### src/rtl/game_pkg.sv
// Shared game definitions: FSM state encoding, score ceiling and multiplier codes.
// Also holds the streak-to-multiplier mapping used by the score tracker.
package game_pkg;

   typedef enum logic [1:0] {
      IDLE = 2'd0,
      PLAY = 2'd1,
      OVER = 2'd2
   } state_t;

   localparam int MAX_SCORE = 99;

   localparam logic [1:0] MULT_1 = 2'd1;
   localparam logic [1:0] MULT_2 = 2'd2;
   localparam logic [1:0] MULT_3 = 2'd3;

   function automatic logic [1:0] mult_for_streak(
      input logic [2:0] streak,
      input logic [2:0] streak2,
      input logic [2:0] streak3
   );
      if (streak >= streak3) begin
         return MULT_3;
      end else if (streak >= streak2) begin
         return MULT_2;
      end
      return MULT_1;
   endfunction

endpackage

### src/rtl/score_tracker_edge_detect.sv
// Rising-edge pulse generator for a debounced button level.
// The history flop resets high so a button held through reset never produces a pulse.
module edge_detect
#(
   parameter logic RESET_VAL = 1'b1
)(
   input  logic clk,
   input  logic rst_n,
   input  logic level,
   output logic pulse
);

   logic level_q;
   logic level_d;

   always_comb begin
      level_d = level;
   end

   always_ff @(posedge clk or negedge rst_n) begin
      if (!rst_n) begin
         level_q <= RESET_VAL;
      end else begin
         level_q <= level_d;
      end
   end

   assign pulse = level & ~level_q;

endmodule

### src/rtl/score_tracker.sv
// Per-game score, streak multiplier and lives tracker feeding the high-score stage.
// All outputs are registered; each reacts on the clock edge after the causing pulse.
module score_tracker
   import game_pkg::*;
#(
   parameter int BASE_POINTS = 4,
   parameter int MAX_SCORE   = game_pkg::MAX_SCORE,
   parameter int START_LIVES = 3,
   parameter int STREAK2     = 2,
   parameter int STREAK3     = 4
)(
   input  logic       Clk,
   input  logic       Rst,
   input  logic       Start,
   input  logic       Defused,
   input  logic       Exploded,
   input  logic [3:0] TimeLeft,
   output logic [7:0] PlayerScore,
   output logic [1:0] Multiplier,
   output logic [2:0] Lives,
   output logic       Playing,
   output logic       GameOver
);

   state_t     state_q, state_d;
   logic [7:0] score_q, score_d;
   logic [1:0] mult_q, mult_d;
   logic [2:0] lives_q, lives_d;
   logic [2:0] streak_q, streak_d;
   logic       playing_q, playing_d;
   logic       game_over_q, game_over_d;
   logic       start_edge;
   logic [8:0] sum9;

   edge_detect #(
      .RESET_VAL (1'b1)
   ) u_start_edge (
      .clk   (Clk),
      .rst_n (Rst),
      .level (Start),
      .pulse (start_edge)
   );

   // Exploded takes priority over Defused; the 9-bit sum saturates before truncation.
   always_comb begin
      state_d  = state_q;
      score_d  = score_q;
      mult_d   = mult_q;
      lives_d  = lives_q;
      streak_d = streak_q;
      sum9     = 9'(score_q) + 9'(BASE_POINTS) + 9'(TimeLeft);

      case (state_q)
         IDLE, OVER: begin
            if (start_edge) begin
               state_d  = PLAY;
               lives_d  = 3'(START_LIVES);
               score_d  = 8'd0;
               streak_d = 3'd0;
               mult_d   = MULT_1;
            end
         end
         PLAY: begin
            if (Exploded) begin
               streak_d = 3'd0;
               mult_d   = MULT_1;
               lives_d  = lives_q - 3'd1;
               if (lives_q == 3'd1) begin
                  state_d = OVER;
               end
            end else if (Defused) begin
               if (sum9 > 9'(MAX_SCORE)) begin
                  score_d = 8'(MAX_SCORE);
               end else begin
                  score_d = sum9[7:0];
               end
               if (streak_q >= 3'(STREAK3)) begin
                  streak_d = 3'(STREAK3);
               end else begin
                  streak_d = streak_q + 3'd1;
               end
               mult_d = mult_for_streak(streak_d, 3'(STREAK2), 3'(STREAK3));
            end
         end
         default: begin
            state_d = IDLE;
         end
      endcase

      playing_d   = (state_d == PLAY);
      game_over_d = (state_d == OVER);
   end

   always_ff @(posedge Clk or negedge Rst) begin
      if (!Rst) begin
         state_q     <= IDLE;
         score_q     <= 8'd0;
         mult_q      <= MULT_1;
         lives_q     <= 3'd0;
         streak_q    <= 3'd0;
         playing_q   <= 1'b0;
         game_over_q <= 1'b0;
      end else begin
         state_q     <= state_d;
         score_q     <= score_d;
         mult_q      <= mult_d;
         lives_q     <= lives_d;
         streak_q    <= streak_d;
         playing_q   <= playing_d;
         game_over_q <= game_over_d;
      end
   end

   assign PlayerScore = score_q;
   assign Multiplier  = mult_q;
   assign Lives       = lives_q;
   assign Playing     = playing_q;
   assign GameOver    = game_over_q;

endmodule
### config.mk
export PLATFORM = ihp-sg13g2
export DESIGN_NAME = score_tracker
export DESIGN_NICKNAME = d
export VERILOG_FILES = /design/src/rtl/game_pkg.sv /design/src/rtl/score_tracker_edge_detect.sv /design/src/rtl/score_tracker.sv
export SDC_FILE = /design/constraint.sdc
export NUM_CORES = 1
export LEC_CHECK = 0
export ABC_AREA = 1
export BUFFER_PORTS_ARGS = -buffer_cell sg13g2_buf_2
export CORE_UTILIZATION = 49
export DETAILED_ROUTE_END_ITERATION = 10
export PLACE_DENSITY = 0.77
export SYNTH_ARGS = -nofsm -noshare
export SYNTH_HDL_FRONTEND = slang
export SYNTH_SLANG_ARGS = --single-unit
### constraint.sdc
create_clock -name Clk -period 1 [get_ports Clk]
set_input_delay 0.1 -clock Clk [delete_from_list [all_inputs] [get_ports Clk]]
set_output_delay 0.1 -clock Clk [all_outputs]
set_load 0.005 [all_outputs]
### ihp-sg13g2_excerpts/config.mk
# From ihp-sg13g2/config.mk (excerpt)
# The design's config.mk overrides what is set with ?=.
export DONT_USE_CELLS += \
sg13g2_lgcp_1 \
sg13g2_sighold \
sg13g2_slgcp_1 \
sg13g2_dfrbp_2
export CORE_MARGIN ?= 17.5
export PLACE_DENSITY ?= 0.65
export MIN_ROUTING_LAYER    ?= Metal2
export MAX_ROUTING_LAYER    ?= Metal5
### ihp-sg13g2_excerpts/tech.lef
# From ihp-sg13g2/lef/sg13g2_tech.lef (excerpt)
LAYER Metal2
  TYPE ROUTING ;
  DIRECTION VERTICAL ;
  PITCH 0.48 ;
  WIDTH 0.20 ;
END Metal2
LAYER Metal3
  TYPE ROUTING ;
  DIRECTION HORIZONTAL ;
  PITCH 0.42 ;
  WIDTH 0.20 ;
END Metal3
LAYER Metal4
  TYPE ROUTING ;
  DIRECTION VERTICAL ;
  PITCH 0.48 ;
  WIDTH 0.20 ;
END Metal4
LAYER Metal5
  TYPE ROUTING ;
  DIRECTION HORIZONTAL ;
  PITCH 0.42 ;
  WIDTH 0.20 ;
END Metal5
# From ihp-sg13g2/lef/sg13g2_stdcell.lef (excerpt)
SITE CoreSite
  CLASS CORE ;
  SIZE 0.48 BY 3.78 ;
END CoreSite
### ihp-sg13g2_excerpts/setRC.tcl
# From ihp-sg13g2/setRC.tcl (excerpt)
# Resistance in kohm and capacitance in pF, per um of wire. Final timing uses extracted values instead.
set_layer_rc -layer Metal2 -resistance 2.53519E-03 -capacitance 1.69121E-04
set_layer_rc -layer Metal3 -resistance 1.54329E-03 -capacitance 1.82832E-04
set_layer_rc -layer Metal4 -resistance 6.31424E-04 -capacitance 1.66454E-04
set_layer_rc -layer Metal5 -resistance 6.84051E-04 -capacitance 8.57431E-05
set_wire_rc -signal -resistance 2.07259E-03 -capacitance 1.73072E-04
set_wire_rc -clock -resistance 2.48603E-03 -capacitance 1.44812E-04
### ihp-sg13g2_excerpts/cells.lib
/* Parts of the Liberty data used for synthesis and timing (excerpt, values as in the source).
   Cells: for some kinds of gate, the type with the most instances after synthesis of run 1. Some
   cells of the worst setup path after synthesis of run 1 are included. Some of that path's arcs
   have their delay table, in full. Where several tables fit an arc's edges, the slowest sets its
   delay; tables that set no delay on this path are left out. The other tables are samples, cut to
   their first index points. Everything else is left out. */
/* ihp-sg13g2/lib/sg13g2_stdcell_typ_1p20V_25C.lib */
library (sg13g2_stdcell_typ_1p20V_25C) {
  delay_model : table_lookup;
  capacitive_load_unit (1,pf);
  leakage_power_unit : "1pW";
  time_unit : "1ns";
  voltage_unit : "1V";
  nom_temperature : 25;
  nom_voltage : 1.2;
  operating_conditions (sg13g2_stdcell_typ_1p20V_25C) {
    process : 1;
    temperature : 25;
    voltage : 1.2;
  }
  lu_table_template (TIMING_DELAY_7x7ds1) {
    variable_1 : input_net_transition;
    variable_2 : total_output_net_capacitance;
  }
  power_lut_template (passive_POWER_7x1ds1) {
    variable_1 : input_transition_time;
  }
  cell (sg13g2_dfrbpq_1) {
    area : 48.9888;
    cell_leakage_power : 510.516;
    pin (Q) {
      direction : "output";
      function : "IQ";
      max_capacitance : 0.3;
    }
    pin (CLK) {
      direction : "input";
      capacitance : 0.00276968;
      internal_power () {
        rise_power (passive_POWER_7x1ds1) {
          index_1 ("0.0186, 0.0966, 0.174");
          values ( \
            "0.0110468, 0.0106605, 0.0106869" \
          );
        }
      }
    }
    pin (D) {
      direction : "input";
      capacitance : 0.00141962;
    }
    pin (RESET_B) {
      direction : "input";
      capacitance : 0.00508666;
    }
    ff (IQ,IQN) {
      clear : "RESET_B'";
      clocked_on : "CLK";
      next_state : "D";
    }
  }
  cell (sg13g2_inv_1) {
    area : 5.4432;
    cell_leakage_power : 63.0032;
    pin (Y) {
      direction : "output";
      function : "!(A)";
      max_capacitance : 0.3;
    }
    pin (A) {
      direction : "input";
      capacitance : 0.00286745;
    }
  }
  cell (sg13g2_nand2_1) {
    area : 7.2576;
    cell_leakage_power : 81.2456;
    pin (Y) {
      direction : "output";
      function : "!(A*B)";
      max_capacitance : 0.3;
      timing () {
        related_pin : "A";
        timing_sense : negative_unate;
        timing_type : combinational;
        cell_rise (TIMING_DELAY_7x7ds1) {
          index_1 ("0.0186, 0.0966, 0.174, 0.3294, 0.6408, 1.263, 2.5074");
          index_2 ("0.001, 0.0234, 0.039, 0.0648, 0.108, 0.18, 0.3");
          values ( \
            "0.022718, 0.0868603, 0.130096, 0.20142, 0.320847, 0.520133, 0.85146", \
            "0.0437056, 0.129513, 0.174291, 0.246105, 0.365471, 0.565524, 0.89649", \
            "0.0541793, 0.163308, 0.213434, 0.287968, 0.407899, 0.606988, 0.938816", \
            "0.0673349, 0.215685, 0.278617, 0.36541, 0.493274, 0.695091, 1.0268", \
            "0.0822709, 0.29173, 0.37664, 0.49014, 0.644312, 0.865312, 1.20561", \
            "0.0964593, 0.388683, 0.511224, 0.665425, 0.871485, 1.1448, 1.53076", \
            "0.10454, 0.507495, 0.681373, 0.905076, 1.19194, 1.56387, 2.05647" \
          );
        }
      }
    }
    pin (A) {
      direction : "input";
      capacitance : 0.00288593;
    }
    pin (B) {
      direction : "input";
      capacitance : 0.00297812;
    }
  }
  cell (sg13g2_nor2_1) {
    area : 7.2576;
    cell_leakage_power : 82.9235;
    pin (Y) {
      direction : "output";
      function : "!(A+B)";
      max_capacitance : 0.3;
    }
    pin (A) {
      direction : "input";
      capacitance : 0.00304068;
    }
    pin (B) {
      direction : "input";
      capacitance : 0.00291906;
    }
  }
  cell (sg13g2_nor3_1) {
    area : 9.072;
    pin (Y) {
      direction : "output";
      function : "!(A+B+C)";
      max_capacitance : 0.3;
      timing () {
        related_pin : "C";
        timing_sense : negative_unate;
        timing_type : combinational;
        cell_rise (TIMING_DELAY_7x7ds1) {
          index_1 ("0.0186, 0.0966, 0.174, 0.3294, 0.6408, 1.263, 2.5074");
          index_2 ("0.001, 0.0234, 0.039, 0.0648, 0.108, 0.18, 0.3");
          values ( \
            "0.05497, 0.255903, 0.392517, 0.618077, 0.995398, 1.62475, 2.67217", \
            "0.079928, 0.28532, 0.42247, 0.648649, 1.02742, 1.6559, 2.70405", \
            "0.0963977, 0.315647, 0.452484, 0.678887, 1.0568, 1.68655, 2.73439", \
            "0.11943, 0.375461, 0.516709, 0.74326, 1.12112, 1.75048, 2.79877", \
            "0.152682, 0.473243, 0.633798, 0.873176, 1.25466, 1.88333, 2.93113", \
            "0.200094, 0.611651, 0.809913, 1.09075, 1.50509, 2.14683, 3.19143", \
            "0.268871, 0.802406, 1.05985, 1.41127, 1.91209, 2.6306, 3.7215" \
          );
        }
      }
    }
    pin (A) {
      direction : "input";
      capacitance : 0.00301098;
    }
    pin (B) {
      direction : "input";
      capacitance : 0.00302226;
    }
    pin (C) {
      direction : "input";
      capacitance : 0.00289876;
    }
  }
  cell (sg13g2_o21ai_1) {
    area : 9.072;
    cell_leakage_power : 126.64;
    pin (Y) {
      direction : "output";
      function : "!((A1+A2)*B1)";
      max_capacitance : 0.3;
    }
    pin (A1) {
      direction : "input";
      capacitance : 0.00337155;
    }
    pin (A2) {
      direction : "input";
      capacitance : 0.0033406;
    }
    pin (B1) {
      direction : "input";
      capacitance : 0.00320963;
    }
  }
  cell (sg13g2_xor2_1) {
    area : 14.5152;
    pin (X) {
      direction : "output";
      function : "(A^B)";
      max_capacitance : 0.3;
      timing () {
        related_pin : "B";
        timing_sense : positive_unate;
        timing_type : combinational;
        when : "!A";
        cell_rise (TIMING_DELAY_7x7ds1) {
          index_1 ("0.0186, 0.0966, 0.174, 0.3294, 0.6408, 1.263, 2.5074");
          index_2 ("0.001, 0.0234, 0.039, 0.0648, 0.108, 0.18, 0.3");
          values ( \
            "0.0748588, 0.203347, 0.292217, 0.440351, 0.688996, 1.10486, 1.79748", \
            "0.106176, 0.236836, 0.326459, 0.474968, 0.723575, 1.1395, 1.83238", \
            "0.127468, 0.258204, 0.347816, 0.496313, 0.745252, 1.16054, 1.85355", \
            "0.158904, 0.289961, 0.379787, 0.528071, 0.776976, 1.1926, 1.8856", \
            "0.203132, 0.33678, 0.426962, 0.574869, 0.823816, 1.23898, 1.93141", \
            "0.26273, 0.40308, 0.493507, 0.641577, 0.890709, 1.30495, 1.99694", \
            "0.338786, 0.497061, 0.586137, 0.734581, 0.983348, 1.39776, 2.08997" \
          );
        }
      }
    }
    pin (A) {
      direction : "input";
      capacitance : 0.00574527;
    }
    pin (B) {
      direction : "input";
      capacitance : 0.00513561;
    }
  }
}
## Word level (Yosys, flattened, before mapping)

Cells that the tools add are included.

- Reduce and logical (&&, ||, !) cells: 6
- $lt $le $gt $ge: 4
- Equal/unequal tests: 10
- Add/subtract/negate cells: 4
- Multiplexer cells: 32
- Bitwise operators: 2

Operators by type and width:

| cell | count |
|---|---|
| 2-to-1 mux 8 bit | 4 |
| 2-to-1 mux 3 bit | 9 |
| 2-to-1 mux 2 bit | 9 |
| one-hot mux 8 bit (2 select lines) | 1 |
| one-hot mux 3 bit (2 select lines) | 2 |
| adder 8 x 3 -> 9 bit, second input constant | 1 |
| adder 9 x 4 -> 9 bit | 1 |
| > comparator 9 x 7 -> 1 bit, second input constant | 1 |
| inequality test 2 bit, second input constant | 4 |
| one-hot mux 2 bit (2 select lines) | 2 |
| greater-or-equal comparator 3 bit, second input constant | 2 |
| AND reduction 3 bit | 2 |
| 2-to-1 mux 1 bit | 5 |
| equality test 2 x 1 -> 1 bit, second input constant | 2 |
| equality test 2 bit, second input constant | 2 |
| AND reduction 4 bit | 1 |
| adder 3 x 1 -> 3 bit, second input constant | 1 |
| equality test 3 x 1 -> 1 bit, second input constant | 1 |
| greater-or-equal comparator 3 x 2 -> 1 bit, second input constant | 1 |
| inequality test 3 bit, second input constant | 1 |
| subtractor 3 x 1 -> 3 bit, second input constant | 1 |
| zero test 2 bit | 1 |
| nonzero test 2 bit | 1 |
| OR reduction 2 bit | 1 |
| 2 further kinds | 2 |

- Logic and storage cells: 66
- Bits of input ports: 9
- Flip-flop bits (word level): 21
- Output and inout bits: 15

## Depth between registers and ports, before layout

Gate-level depths: netlist of run 1.

- Depth after elaboration: 15
- Depth in mapped cells: 14
- Depth with buffers taken out: 14

## By module

From an unflattened synthesis of run 1, not the netlist that was laid out.

- Cells, all modules: 143
- Area total of the unflattened synthesis: 1957.7 sq um

By module, submodules not included:

| module | area an instance (sq um) | sequential area each (sq um) | cells each | instances |
|---|---|---|---|---|
| score_tracker | 1885.2 | 832.8 | 139 | 1 |
| edge_detect | 72.6 | 49.0 | 4 | 1 |

## Worst setup path before layout of run 1

OpenSTA, ideal clock, no wires.

- Kind: register to register
- Start point: register score_q[3], in the netlist PlayerScore[3]
- End point: register score_q[0], in the netlist PlayerScore[0]
- Arrival: 0.947 ns
- Clock period less this slack: 1.066 ns
- Path buffers: 0
- Stages on the path, launching flop included: 13
- Path slack: -0.066 ns
- Setup time: 0.119 ns
- Required time: 0.881 ns
- Cell sequence: dfrbpq_1 > xor2_1 > nand2_2 > nand2_1 > nor2_1 > nor2b_1 > nor2b_1 > nor3_1 > nor2b_2 > nand2_2 > nand2_1 > nand2_1 > nand2_1

- Longest elaborated chain between the ends: 7

Ends and longest elaborated chain:

| what | RTL line | RTL |
|---|---|---|
| start: declaration | score_tracker.sv:26 | `logic [7:0] score_q, score_d;` |
| start signal: assignment | score_tracker.sv:105 | `score_q <= score_d;` |
| adder 8 x 3 -> 9 bit | score_tracker.sv:51 | `sum9 = 9'(score_q) + 9'(BASE_POINTS) + 9'(TimeLeft);` |
| adder 9 x 4 -> 9 bit | score_tracker.sv:51 |  |
| > comparator 9 x 7 -> 1 bit | score_tracker.sv:72 | `if (sum9 > 9'(MAX_SCORE)) begin` |
| 2-to-1 mux 8 bit | score_tracker.sv:72 |  |
| 2-to-1 mux 8 bit | score_tracker.sv:71 | `end else if (Defused) begin` |
| 2-to-1 mux 8 bit | score_tracker.sv:64 | `if (Exploded) begin` |
| one-hot mux 8 bit (2 select lines) | score_tracker.sv:53 | `case (state_q)` |

Every way passes these cells. The select of a mux whose other input is x is not followed.
A chain may end at the register's enable or synchronous reset.

## Worst setup path in the final report of run 1

- Start point: register score_q[3], in the netlist PlayerScore[3]
- End point: register score_q[1], in the netlist PlayerScore[1]

The elaborated chain is that of the path after synthesis.

## Use of the excerpt's cells after synthesis of run 1

Instances and area:

| cell type | count | area of all instances (sq um) |
|---|---|---|
| nand2_1 | 28 | 203.2 |
| inv_1 | 24 | 130.6 |
| dfrbpq_1 | 18 | 881.8 |
| o21ai_1 | 11 | 99.8 |
| nor2_1 | 11 | 79.8 |
| nor3_1 | 2 | 18.1 |
| xor2_1 | 1 | 14.5 |
| other types (16) | 48 | 524.3 |
| all cells | 143 | 1952.3 |

## Cell delays on the worst setup path before layout of run 1

OpenSTA, ideal clock, no wires.

- Kind: register to register
- Launch clock arrival: 0.0000 ns

Arc by arc:

| cell type | timing arc | transitions | slew at the input (ns) | load (pF) | arc delay (ns) |
|---|---|---|---|---|---|
| dfrbpq_1 | CLK to Q | rise to rise | 0.0000 | 0.0244 | 0.2152 |
| xor2_1 | B to X | rise to rise | 0.1070 | 0.0057 | 0.1364 |
| nand2_2 | A to Y | rise to fall | 0.0749 | 0.0134 | 0.0742 |
| nand2_1 | A to Y | fall to rise | 0.0605 | 0.0061 | 0.0513 |
| nor2_1 | A to Y | rise to fall | 0.0430 | 0.0028 | 0.0382 |
| nor2b_1 | A to Y | fall to rise | 0.0248 | 0.0030 | 0.0491 |
| nor2b_1 | A to Y | rise to fall | 0.0449 | 0.0028 | 0.0339 |
| nor3_1 | C to Y | fall to rise | 0.0250 | 0.0088 | 0.1273 |
| nor2b_2 | A to Y | rise to fall | 0.1493 | 0.0055 | 0.0559 |
| nand2_2 | B to Y | fall to rise | 0.0388 | 0.0146 | 0.0518 |
| nand2_1 | A to Y | rise to fall | 0.0462 | 0.0028 | 0.0465 |
| nand2_1 | A to Y | fall to rise | 0.0341 | 0.0029 | 0.0328 |
| nand2_1 | A to Y | rise to fall | 0.0278 | 0.0014 | 0.0347 |

- Arrival: 0.9472 ns
- Required time: 0.8811 ns
- Path slack: -0.0660 ns

==> results.cfg, run 1 <==
[run_status]
status = finished with violations
violations = negative setup slack

[finish]
area_growth_pct = 31.3
finish.instance_area_um2 = 2560
drive_gt1_share_pct = 31.6
antenna_cells = 0
nets = 217
fin_util_pct = 67.9

[setup_path]
cp_common_cell = nand2_2
cp-start-kind = flip-flop
cpMaxStageDelayCell = dfrbpq_2
startpoint = PlayerScore[3]
path_cells = xnor2_1 > xnor2_1 > nand2_2 > nand2_2 > nand2_2 > nand2_2 > nand2_2 > nand2_2 > nand2_2 > nand2_2 > nand2_2 > nand2_2
cp.required_ps = 1070
endpoint_kind = flip-flop
crit_fanout = 5
cpPeakStageDelay_ps = 220
timing.rr.start = PlayerScore[3]
crit_arrival_ps = 1240
crit_type = flip-flop to flip-flop

[die]
dieWidth_um = 98.1
num_rows = 16
start_util_pct = 51.7
core_region_area_um2 = 3770
tap_cells = 0
die_area_um2 = 9630
pin_count = 24
die_h_um = 98.1

[drt]
drt-metal2-wl_mm = 2.10
drt_iter0_markers = 80
drt_drc_violations_left = 0
routed-wl-metal3_mm = 1.48
avgRoutedWirePerCell_um = 17.9
vias = 1092
first_pass_iters = 4
wl_metal4_um = 153
totalWireLength_mm = 3.73
drtAntennaViolNets = 0
via_per_inst = 5.22

[placement]
hpwl_mm = 2.98
gp_congestion = 0.475
place_ws_ps = -161
placement.io_buffers = 22
dpl_cell_area_um2 = 2380

[cts]
cts-buffers-inserted = 5
cts_buffer_depth = 2
root_buffer = buf_2
h-tree-depth = 2
insertion_delay_ps = 190
clock-sinks = 18
cts_tree = done
clk_pin_slew_ps = 60

[synthesis]
ys_types = 23
synth.net_count = 152
synth-seq-area-share_pct = 45.2
synth_area_per_cell_um2 = 13.7
ys.warnings.count = 1
syn_inst = 143
synth.cell_area_um2 = 1950
ys_ff_latch = 18

[sta]
min_period_ps = 1170
hold_viol_final = 0
setup_viol = 7
rsz0062_at_grt = true
timing.final.ws_setup_ps = -173
fmax_ghz = 0.853
slew_headroom_pct = 90.9
slew_viol_final = 0
drv_fanout = 0
worst_slew_pin_slew_ps = 228
skew_ps = 5.40
post-route-period-util_pct = 117

[grt]
grt_max_degree = 9
grt_pass1_vias = 1092
antenna_found_initial = 0
grt_pass1_wl_mm = 6.25
grt_overflow_total = 0
grt_use_total_pct = 6.05

[pwr]
p_per_area_nw_per_um2 = 1200
p_leak_nw = 90.6
finalPower_mw = 3.07
peakVddDrop_mv = 20.2

[worst_hold_path]
min_from = Start
hold_class = input port to flip-flop

[job]
cap_violations = 0
[report_power, final]
group,internal (mW),switching [mW],total [mW]
clock,0.116,0.159,0.275
sequential,1.33,0.123,1.45
combinational,0.642,0.708,1.35
[cell families (layout without fill, tap and decap cells)]
group / after synthesis / in the layout / share of synthesized area (%)
AND/OR/NAND/NOR: 71 / 71 / 31.4
buffers and inverters: 26 / 92 / 7.44
AO/OA/AOI/OAI: 18 / 18 / 8.92
XOR/XNOR: 9 / 9 / 6.69
other: 1 / 1 / 0.372
flip-flops: 18 / 18 / 45.2
[path summary, 6_finish.rpt]
kind	end	slack, ps	depth (start not counted)
setup reg to reg	PlayerScore[1]	-170	12
min in group asynchronous	Multiplier[0]	90	1
hold / removal	u_start_edge.level_q	30	2
max in group asynchronous	PlayerScore[1]	610	2
setup / recovery	PlayerScore[1]	-170	12
hold reg to reg	Multiplier[0]	320	2
[registers in the layout, summed over array words and instances, names as in the netlist]
register              flops
Lives                     3
Multiplier                2
PlayerScore               7
u_start_edge.level_q      1
GameOver                  1
streak_q                  3
Playing                   1
[synthesized netlist by cell type (all sizes together)]
cell	instances	share of area, %
nand2	39	17
inv	25	7.1
dfrbpq	18	45
nor2	14	5.8
o21ai	11	5.1
nand3	8	3.7
xnor2	8	5.9
a21oi	5	2.6
nor2b	4	2.2
nand2b	2	0.93
nor3	2	0.93
a21o	1	0.65
a22oi	1	0.56
and3	1	0.65
buf	1	0.37
nand3b	1	0.65
tielo	1	0.37
xor2	1	0.74
[critical path: cells and delay by family (launching register included)]
kind | cells | cell delay, ps
and+or+nand+nor | 10 | 570
DFF | 1 | 220
xor gates and xnor gates | 2 | 260
[area by class of cell]
| type | instances | area, um2 |
|---|---|---|
| tie | 1 | 7.26 |
| multi-input combinational | 98 | 973 |
| timing repair buffer | 59 | 486 |
| clock inverter | 2 | 10.9 |
| fill | 194 | 1210 |
| clock buffer | 6 | 52.6 |
| inverter | 25 | 145 |
| sequential | 18 | 889 |
[metrics by stage]
step	hold WS (ps)	std cells	setup TNS, ps
floorplan	151	143	-63.6
global placement	219	194	-422
detailed placement	225	194	-835
CTS	18.0	205	-925
global route	0.711	209	-1690
finish	27.1	209	-949
[metal layers]
| metal | global-route usage [%] | part of all wire, % | up-vias |
|---|---|---|---|
| Metal1 | - | - | 587 |
| Metal2 | 17.1 | 56 | 467 |
| Metal3 | 8.16 | 40 | 38 |
| Metal4 | 0.104 | 4.1 | 0 |
| Metal5 | 0 | 0 | - |
[cells in the final DEF, fill, tap and decap left out, drive strengths merged]
master,n
nor2b,4
nand3,8
nand2,39
o21ai,11
nor2,14
nand2b,2
and3,1
xor2,1
dfrbpq,18
tielo,1
a21o,1
inv,27
xnor2,8
a22oi,1
buf,65
nor3,2
nand3b,1
a21oi,5
[timing repair]
action,in CTS,in global routing
setup buffers,4,4
endpoints found under the hold margin,0,0
hold buffers,0,0
endpoints found under the setup margin,7,12
resized for setup,3,14
pin swaps,4,7
No activity file was read; power rests on OpenSTA's default activity.
==> run 2: changes to the inputs <==
--- a/config.mk
+++ b/config.mk
@@ -7,9 +7,9 @@
 export LEC_CHECK = 0
 export ABC_AREA = 1
 export BUFFER_PORTS_ARGS = -buffer_cell sg13g2_buf_2
-export CORE_UTILIZATION = 49
+export CAP_MARGIN = 20
+export CORE_UTILIZATION = 30
 export DETAILED_ROUTE_END_ITERATION = 10
-export PLACE_DENSITY = 0.77
 export SYNTH_ARGS = -nofsm -noshare
 export SYNTH_HDL_FRONTEND = slang
 export SYNTH_SLANG_ARGS = --single-unit
==> run 2 against run 1 <==
The run still ends with negative setup slack unresolved. Register-to-register slack improved by 50 ps. Via count shrank 4.3%. First-iteration DRC count down 48%. Wire length shrank 0.59%. Critical path depth unchanged. Count of clock-buffer cells in the layout down 1. Utilization fell by 24 points.
==> results.cfg, run 2 (same netlist as run 1, synthesis figures left out) <==
[setup_path]
crit_arrival_ps = 1190
reg2reg_depth = 12
crit_fanout = 5
r2r_end = PlayerScore[0]
endpoint_kind = flip-flop
cp.required_ps = 1080
reg2reg_setup_slack_ps = -120
crit_type = flip-flop to flip-flop
timing.rr.start = PlayerScore[3]
cp-start-kind = flip-flop

[sta]
post-route-period-util_pct = 112
fmax_ghz = 0.894
timing.final.ws_setup_ps = -119
rsz0062_at_grt = true
slew_viol_final = 0
skew_ps = 1.82
slew_headroom_pct = 90.5
setup_viol = 7
worst_slew_pin_slew_ps = 237
hold_viol_final = 0
min_period_ps = 1120
drv_fanout = 0

[placement]
dp.cells = 197
gp_congestion = 0.472
hpwl_mm = 2.81
dpl_cell_area_um2 = 2400
place_ws_ps = -110
placement.io_buffers = 22

[grt]
grt_overflow_total = 0
antenna_found_initial = 0
grt_max_degree = 9
grt_pass1_wl_mm = 5.78
grt_use_total_pct = 3.81
grt_pass1_vias = 1057

[drt]
drt_drc_violations_left = 0
via_per_inst = 4.82
avgRoutedWirePerCell_um = 17.1
first_pass_iters = 4
totalWireLength_mm = 3.71
drtAntennaViolNets = 0
vias = 1045
drt_iter0_markers = 42

[cts]
clock-sinks = 18
root_buffer = buf_4
cts_buffer_depth = 2
clk_pin_slew_ps = 40
insertion_delay_ps = 190
cts_tree = done
h-tree-depth = 2
cts-buffers-inserted = 5

[finish]
nets = 226
area_growth_pct = 36.5
largest_register_ffs = 7
mostFrequentLayoutCells = buf_1 (42), buf_2 (26), nand2_2 (22)
drive_gt1_share_pct = 35.0
layout.cells.most_common = buf_1
finish.instance_area_um2 = 2670
antenna_cells = 0
instances_no_fill = 217

[pwr]
swShare_pct = 31.6
intPower_mw = 2.21
seqPwrFrac_pct = 45.3
p_clk_share_pct = 11.4
p_leak_nw = 222
p_per_area_nw_per_um2 = 1210
finalPower_mw = 3.23
peakVddDrop_mv = 12.5
p_sw_mw = 1.02
comb_power_share_pct = 43.3

[worst_hold_path]
holdPathStages = 2
hold_class = input port to flip-flop
min_from = Start
holdPathEnd = u_start_edge.level_q

[die]
die_h_um = 116
die_area_um2 = 13400
tap_cells = 0
core_region_area_um2 = 6060
dieWidth_um = 116
start_util_pct = 32.2
pin_count = 24
num_rows = 20

[run_status]
status = finished with violations
violations = negative setup slack

[job]
cap_violations = 0
run 2: cell types whose count changed in the layout (fill, tap and decap cells not counted), moves of 2 or more:
cell     delta
nand2_1     -3
buf_4       +5
buf_2       -2
buf_1       +6
inv_2       +3
inv_1       -3
nand2_2     +3
run 2: power groups by stage:
stage	logic [mW]	clock network [mW]	registers, mW
5_1_grt	1.56	0.405	1.49
3_3_place_gp	1.21	0	1.47
2_1_floorplan	0.698	0	1.47
4_1_cts	1.24	0.374	1.46
6_report	1.40	0.369	1.46
3_5_place_dp	1.21	0	1.47
run 2: how the worst max path moves through the flow:
stage                                 to            from  cells past startpoint
after global routing      PlayerScore[4]  PlayerScore[3]                     10
after global placement    PlayerScore[0]  PlayerScore[2]                     11
final                     PlayerScore[0]  PlayerScore[3]                     12
after detailed placement  PlayerScore[1]  PlayerScore[3]                     11
after CTS                 PlayerScore[1]  PlayerScore[3]                     12
after floorplan           PlayerScore[1]  PlayerScore[2]                     12
run 2: per-layer routing:
layer	vias up	track usage, %	wire, um
Metal2	436	9.17	2000
Metal1	600	-	-
Metal5	-	0	0
Metal4	0	0.105	61
Metal3	9	6.34	1650
run 2: through the flow:
step | util (%) | hold WS [ps] | TNS [ps]
after floorplan | - | 151 | -63.6
after global placement | 39.7 | 220 | -532
after detailed placement | 39.7 | 221 | -602
after CTS | 41.2 | 16.9 | -756
after global routing | 44.0 | 12.4 | -1440
final | 44.0 | 23.4 | -667
run 2: critical path: stages, from the launching register on:
cell	delay, ps
dfrbpq_2	210
xnor2_1	110
xnor2_1	130
nand2_2	100
nand2_2	40
nand2_2	70
nand2_2	50
nand2_2	50
nand2_2	40
nand2_2	90
nand2_2	50
nand2_2	40
nand2_2	20
run 2: timing repair:
action	4_1_cts	5_1_grt
gates cloned	0	0
pin swaps	4	10
endpoints found under the hold margin	0	0
setup buffers	1	12
resized for setup	1	24
hold buffers	0	0
endpoints found under the setup margin	11	14
run 2: layout make-up:
type / instances / area, um2
Clock inverter: 2 / 10.9
Tie cell: 1 / 7.26
Fill cell: 400 / 3390
Timing Repair Buffer: 68 / 541
Multi-Input combinational cell: 98 / 994
Inverter: 25 / 151
Clock buffer: 5 / 72.6
Sequential cell: 18 / 889
